File: config.mk
export PLATFORM = asap7
export DESIGN_NAME = ahb_lite_cmd_master
export DESIGN_NICKNAME = d
export VERILOG_FILES = /design/src/rtl/ahb_pkg.sv /design/src/rtl/ahb_master_dphase_ctrl.sv /design/src/rtl/ahb_lite_cmd_master.sv
export SDC_FILE = /design/constraint.sdc
export NUM_CORES = 1
export LEC_CHECK = 0
export ABC_CLOCK_PERIOD_IN_PS = 915
export BUFFER_PORTS_ARGS = -buffer_cell BUFx2_ASAP7_75t_R
export CAP_MARGIN = 30
export CORE_AREA = 0.5 0.5 13.1 13.3
export CORNER = TC
export DETAILED_ROUTE_END_ITERATION = 7
export DIE_AREA = 0 0 13.6 13.8
export GPL_TIMING_DRIVEN = 1
export PLACE_DENSITY = 0.83
export SLEW_MARGIN = 25
export SYNTH_ARGS = -nofsm -noshare
export SYNTH_HDL_FRONTEND = slang
export SYNTH_SLANG_ARGS = --single-unit
File: constraint.sdc
# times in ps, capacitances in fF
create_clock -name HCLK -period 915 [get_ports HCLK]
set_input_delay 91.5 -clock HCLK [delete_from_list [all_inputs] [get_ports HCLK]]
set_output_delay 91.5 -clock HCLK [all_outputs]
set_load 0.5 [all_outputs]
File: src/rtl/ahb_pkg.sv
`default_nettype none
// +----------------------------------------------------------------------+
// | ahb_pkg - AHB-Lite encodings and data-phase tracker state type        |
// | Rev 1.0                                                               |
// +----------------------------------------------------------------------+
package ahb_pkg;
  localparam logic [1:0] c_htrans_idle   = 2'b00;
  localparam logic [1:0] c_htrans_busy   = 2'b01;
  localparam logic [1:0] c_htrans_nonseq = 2'b10;
  localparam logic [1:0] c_htrans_seq    = 2'b11;

  localparam logic [2:0] c_hburst_single = 3'b000;
  localparam logic [2:0] c_hburst_incr   = 3'b001;

  localparam logic [2:0] c_hsize_byte    = 3'b000;
  localparam logic [2:0] c_hsize_half    = 3'b001;
  localparam logic [2:0] c_hsize_word    = 3'b010;

  localparam logic       c_hresp_okay    = 1'b0;
  localparam logic       c_hresp_error   = 1'b1;

  typedef enum logic [1:0] {
    ST_IDLE = 2'd0,
    ST_DATA = 2'd1,
    ST_ERR2 = 2'd2
  } dphase_state_e;
endpackage
`default_nettype wire

File: src/rtl/ahb_master_dphase_ctrl.sv
`default_nettype none
// +----------------------------------------------------------------------+
// | ahb_master_dphase_ctrl - data-phase tracker, ERROR cancellation and   |
// | response generation for ahb_lite_cmd_master.  Rev 1.0                 |
// +----------------------------------------------------------------------+
module ahb_master_dphase_ctrl (
  input  logic        clk,
  input  logic        rst,
  input  logic        hready,
  input  logic        hresp,
  input  logic        addr_active,
  input  logic        addr_write,
  input  logic [31:0] wdata_pend,
  input  logic [31:0] hrdata,
  output logic        cancel,
  output logic [31:0] hwdata,
  output logic        rsp_valid,
  output logic [31:0] rsp_rdata,
  output logic        rsp_err
);
  import ahb_pkg::*;

  dphase_state_e state_q, state_d;
  logic        dwrite_q, dwrite_d;
  logic        drop_q, drop_d;
  logic        drop_fire_q, drop_fire_d;
  logic [31:0] hwdata_q, hwdata_d;
  logic        rsp_valid_q, rsp_valid_d;
  logic [31:0] rsp_rdata_q, rsp_rdata_d;
  logic        rsp_err_q, rsp_err_d;
  logic        handoff, complete;

  assign handoff  = addr_active & hready;
  assign complete = (state_q != ST_IDLE) & hready;
  assign cancel   = (state_q == ST_DATA) & (hresp == c_hresp_error) & ~hready;

  always_comb begin
    state_d     = state_q;
    dwrite_d    = dwrite_q;
    drop_d      = drop_q;
    drop_fire_d = 1'b0;
    hwdata_d    = hwdata_q;
    rsp_valid_d = 1'b0;
    rsp_rdata_d = 32'h0;
    rsp_err_d   = 1'b0;

    case (state_q)
      ST_IDLE: if (handoff) state_d = ST_DATA;
      ST_DATA: begin
        if (cancel) begin
          state_d = ST_ERR2;
          drop_d  = addr_active;
        end else if (complete) begin
          state_d = handoff ? ST_DATA : ST_IDLE;
        end
      end
      ST_ERR2: if (hready) state_d = ST_IDLE;
      default: state_d = ST_IDLE;
    endcase

    if (complete) begin
      rsp_valid_d = 1'b1;
      rsp_err_d   = hresp;
      rsp_rdata_d = dwrite_q ? 32'h0 : hrdata;
      if (state_q == ST_ERR2) begin
        drop_fire_d = drop_q;
        drop_d      = 1'b0;
      end
    end

    // The cancelled command answers one cycle after the erroring transfer.
    if (drop_fire_q) begin
      rsp_valid_d = 1'b1;
      rsp_err_d   = 1'b1;
    end

    if (handoff) begin
      dwrite_d = addr_write;
      if (addr_write) hwdata_d = wdata_pend;
    end
  end

  always_ff @(posedge clk or posedge rst) begin
    if (rst) begin
      state_q     <= ST_IDLE;
      dwrite_q    <= 1'b0;
      drop_q      <= 1'b0;
      drop_fire_q <= 1'b0;
      hwdata_q    <= 32'h0;
      rsp_valid_q <= 1'b0;
      rsp_rdata_q <= 32'h0;
      rsp_err_q   <= 1'b0;
    end else begin
      state_q     <= state_d;
      dwrite_q    <= dwrite_d;
      drop_q      <= drop_d;
      drop_fire_q <= drop_fire_d;
      hwdata_q    <= hwdata_d;
      rsp_valid_q <= rsp_valid_d;
      rsp_rdata_q <= rsp_rdata_d;
      rsp_err_q   <= rsp_err_d;
    end
  end

  assign hwdata    = hwdata_q;
  assign rsp_valid = rsp_valid_q;
  assign rsp_rdata = rsp_rdata_q;
  assign rsp_err   = rsp_err_q;
endmodule
`default_nettype wire

File: src/rtl/ahb_lite_cmd_master.sv
`default_nettype none
// +----------------------------------------------------------------------+
// | ahb_lite_cmd_master - valid/ready command stream to AHB-Lite singles; |
// | optional INCR/SEQ via AHB_MASTER_INCR_BURST_EN.  Rev 1.0              |
// +----------------------------------------------------------------------+
module ahb_lite_cmd_master #(
  parameter int AW = 16
) (
  input  logic          HCLK,
  input  logic          HRESET,
  input  logic          cmd_valid,
  output logic          cmd_ready,
  input  logic          cmd_write,
  input  logic [AW-1:0] cmd_addr,
  input  logic [2:0]    cmd_size,
  input  logic [31:0]   cmd_wdata,
  output logic          rsp_valid,
  output logic [31:0]   rsp_rdata,
  output logic          rsp_err,
  output logic [AW-1:0] HADDR,
  output logic [1:0]    HTRANS,
  output logic          HWRITE,
  output logic [2:0]    HSIZE,
  output logic [2:0]    HBURST,
  output logic [31:0]   HWDATA,
  input  logic [31:0]   HRDATA,
  input  logic          HREADY,
  input  logic          HRESP
);
  import ahb_pkg::*;

  logic [1:0]    htrans_q, htrans_d;
  logic [AW-1:0] haddr_q, haddr_d;
  logic          hwrite_q, hwrite_d;
  logic [2:0]    hsize_q, hsize_d;
  logic [2:0]    hburst_q, hburst_d;
  logic [31:0]   wdata_pend_q, wdata_pend_d;
  logic          err1, accept, cancel, seq_ok;

  assign err1      = (HRESP == c_hresp_error) & ~HREADY;
  assign cmd_ready = HREADY & ~err1;
  assign accept    = cmd_valid & cmd_ready;

`ifdef AHB_MASTER_INCR_BURST_EN
  localparam logic [2:0] c_hburst = c_hburst_incr;
  logic [AW-1:0] addr_step;
  assign addr_step = {{(AW-1){1'b0}}, 1'b1} << hsize_q;
  // Continue the burst only from a live address phase within the same 1 KB page.
  assign seq_ok = htrans_q[1] & (cmd_write == hwrite_q) & (cmd_size == hsize_q) &
                  (cmd_addr == haddr_q + addr_step) & ((cmd_addr >> 10) == (haddr_q >> 10));
`else
  localparam logic [2:0] c_hburst = c_hburst_single;
  assign seq_ok = 1'b0;
`endif

  always_comb begin
    htrans_d     = htrans_q;
    haddr_d      = haddr_q;
    hwrite_d     = hwrite_q;
    hsize_d      = hsize_q;
    hburst_d     = hburst_q;
    wdata_pend_d = wdata_pend_q;
    if (cancel) begin
      htrans_d = c_htrans_idle;
    end else if (HREADY) begin
      hburst_d = c_hburst;
      if (accept) begin
        htrans_d     = seq_ok ? c_htrans_seq : c_htrans_nonseq;
        haddr_d      = cmd_addr;
        hwrite_d     = cmd_write;
        hsize_d      = cmd_size;
        wdata_pend_d = cmd_wdata;
      end else begin
        htrans_d = c_htrans_idle;
      end
    end
  end

  always_ff @(posedge HCLK or posedge HRESET) begin
    if (HRESET) begin
      htrans_q     <= c_htrans_idle;
      haddr_q      <= '0;
      hwrite_q     <= 1'b0;
      hsize_q      <= c_hsize_byte;
      hburst_q     <= c_hburst_single;
      wdata_pend_q <= 32'h0;
    end else begin
      htrans_q     <= htrans_d;
      haddr_q      <= haddr_d;
      hwrite_q     <= hwrite_d;
      hsize_q      <= hsize_d;
      hburst_q     <= hburst_d;
      wdata_pend_q <= wdata_pend_d;
    end
  end

  ahb_master_dphase_ctrl u_dphase (
    .clk         (HCLK),
    .rst         (HRESET),
    .hready      (HREADY),
    .hresp       (HRESP),
    .addr_active (htrans_q[1]),
    .addr_write  (hwrite_q),
    .wdata_pend  (wdata_pend_q),
    .hrdata      (HRDATA),
    .cancel      (cancel),
    .hwdata      (HWDATA),
    .rsp_valid   (rsp_valid),
    .rsp_rdata   (rsp_rdata),
    .rsp_err     (rsp_err)
  );

  assign HTRANS = htrans_q;
  assign HADDR  = haddr_q;
  assign HWRITE = hwrite_q;
  assign HSIZE  = hsize_q;
  assign HBURST = hburst_q;
endmodule
`default_nettype wire

==> flow_summary.toml <==
[status]
status = "finished, final reports clean"

[floorplanning]
num_rows = 47
die_width_um = 13.60
core_um2 = 159.0
start_util_pct = 48.07
dieArea_um2 = 187.7
die_y_um = 13.80
pin_count = 181

[logic_synthesis]
synth_area_leaders = "DFFASRHQNx1 62%, OA21x2 7.2%, INVx1 5.3%"
synth_top_area_cell = "DFFASRHQNx1"
syn_avg_cell_area_um2 = 0.1602
ys_warn_count = 1
ys_ff_latch = 124
synth_cells = 477
yosys.area.top_type_share_pct = 61.51
synth_cell_types = 23
synth-seq-area-share_pct = 61.51
synth_area_um2 = 76.41

[placement]
place_area_um2 = 94.81
io_buffers = 176
place_hpwl_mm = 1.018
gp_congestion = 0.5827

[worst_setup_path]
cp.required_ps = 971
cp.arrival_ps = 461
cp-start-kind = "primary input"
critPathKind = "in2reg"
endpoint_kind = "flip-flop"
cp_max_fo = 50

[global_route]
grt_use_m4_pct = 3.392
grt_pass1_wl_mm = 2.330
grt_pass1_vias = 5140
globalRoute.totalOverflow = 0
grt_busiest_layer = "M2"
grt_use_total_pct = 9.717
grt_max_degree = 72
m3_usage_pct = 19.79
grtUsagem2_pct = 20.45

[hold_path]
hp-class = "in2async"

[layout]
final_cell_mix = "181 x BUFx2, 124 x DFFASRHQNx1, 124 x TIEHIx1"
design_area_um2 = 101.2
regArea_um2 = 47.01
drive_above_1_share_pct = 41.66
fillers = 768
mostFrequentLayoutCell = "BUFx2"
nets = 861
diodes = 0
area_growth_pct = 32.44
multi_input_area_um2 = 21.91

[cts]
clockBufferDepth = 2
root_buffer = "BUFx4"
ctsResizeCount = 0
ctsHoldBuffers = 0
postCtsSetupRepairBufs = 0
htreeDepth = 4
clkSlewWorstSetupHoldPaths_ps = 13
clock_sinks = 124
cts_tree = "done"
cts_buffers = 17
clk_latency_ps = 81

[power_and_ir_drop]
internal_power_mw = 0.3206
vdd_drop_max_v = 0.001507
p_per_area_nw_per_um2 = 4311
switchingPower_mw = 0.1156
power.share.clock_pct = 40.6
swShare_pct = 26.50
power_frac_seq_pct = 40.9
comb_power_share_pct = 18.5
power_leakage_nw = 71.48

[sta]
rsz0062_at_grt = "no"
worst_pin_slew_ps = 176.1
slew_violations = 0
finalSetupViolCount = 0
max_freq_mhz = 2466
timing.setup.tns_ps = 0
hold_violations = 0
finClkSkew_ps = 4.599
layout_min_cycle_time_ps = 405.5
slew_headroom_pct = 44.97
min_period_over_period_pct = 44.32

[routing]
vias_per_cell = 5.860
first_pass_iters = 3
wl_m3_um = 740
drt-m2-wl_um = 472
wl_per_cell_um = 1.642
antenna_left = 0
drt-total-wl_mm = 1.443
routed-wl-m4_um = 143
drc = 0
num_vias = 5151
drtIter0Drc = 116

[run]
maxCapViolCount = 0
## power by group through the flow
stage / Clock, mW / Combinational [mW] / Sequential, mW
after floorplan: 0 / 0.0517 / 0.179
after global placement: 0 / 0.0768 / 0.181
after detailed placement: 0 / 0.0791 / 0.181
final: 0.177 / 0.0807 / 0.178
after CTS: 0.179 / 0.0795 / 0.179
after global routing: 0.184 / 0.0857 / 0.180
## through the flow
stage	util, %	hold slack [ps]	setup slack, ps	power [mW]	std cells
after floorplan	-	55.88	490.3	0.2307	603
after global placement	59.46	57.08	451.9	0.2575	841
after detailed placement	59.64	58.11	447.3	0.2601	843
after CTS	63.07	27.22	495.1	0.4371	875
after global routing	63.66	9.739	502.0	0.4494	879
final	63.66	14.88	509.5	0.4363	879
## flip-flops by register name, summed over array words and instances (netlist names)
| signal | cells |
|---|---|
| u_dphase.rsp_valid | 1 |
| wdata_pend_q | 32 |
| HSIZE | 3 |
| u_dphase.rsp_err | 1 |
| u_dphase.drop_fire_q | 1 |
| u_dphase.hwdata | 32 |
| HTRANS | 1 |
| u_dphase.drop_q | 1 |
| u_dphase.state_q | 2 |
| u_dphase.dwrite_q | 1 |
| HADDR | 16 |
| HWRITE | 1 |
| u_dphase.rsp_rdata | 32 |
## routing by layer
metal | vias to the layer above | share of wire, %
M3 | 360 | 51
M7 | - | 0
M6 | 0 | 0
M2 | 2731 | 33
M1 | 1943 | -
M4 | 117 | 9.9
M5 | 0 | 6.0
## cells in the mapped netlist
cell type    instances
DFFASRHQNx1        124
INVx1               93
OA21x2              54
NAND2x1             34
AND4x1              33
AOI21x1             33
AND2x2              32
OR2x2               20
BUFx2               14
BUFx3               14
BUFx6f               7
OR3x1                4
AO21x1               3
NOR2x1               3
AND3x1               1
AND5x1               1
AOI221x1             1
INVx3                1
NAND2x2              1
OA211x2              1
OAI21x1              1
TIEHIx1              1
TIELOx1              1
## logic make-up after synthesis
family,share of synthesized area [%]
AOI/OAI and AO/OA,13.17
other,0.1145
buffers and inverters,9.693
and+or+nand+nor,15.51
DFF,61.51
## cell type report
type	instances	share of cell area, %
clock buffers	30	5.215
clock inverters	2	0.1729
inverters	94	4.120
multi-input cells	222	21.65
flip-flops and latches	124	46.45
well taps	94	2.709
tie cells	128	5.532
repair buffers	185	14.15
## worst max-delay path, cell delays in order
cell and delay, ps:
BUFx2 65, NAND2x2 120, BUFx3 87, OR2x2 43, OA21x2 22
## worst paths after layout
kind	from	end	slack (ps)	depth (start not counted)
hold / removal	HRESET	u_dphase.rsp_rdata[10]$_DFF_PP0_	15	2
min in group HCLK	HRDATA[27]	u_dphase.rsp_rdata[27]$_DFF_PP0_	30	2
max in group asynchronous	HRESET	u_dphase.rsp_rdata[18]$_DFF_PP0_	755	4
hold reg to reg	u_dphase.drop_fire_q$_DFF_PP0_	u_dphase.rsp_err$_DFF_PP0_	57	1
setup reg to reg	HTRANS[1]$_DFFE_PP0P_	u_dphase.hwdata[8]$_DFFE_PP0P_	664	5
setup / recovery	HREADY	HADDR[15]$_DFFE_PP0P_	509	5
(Power assumes the default switching activity.)
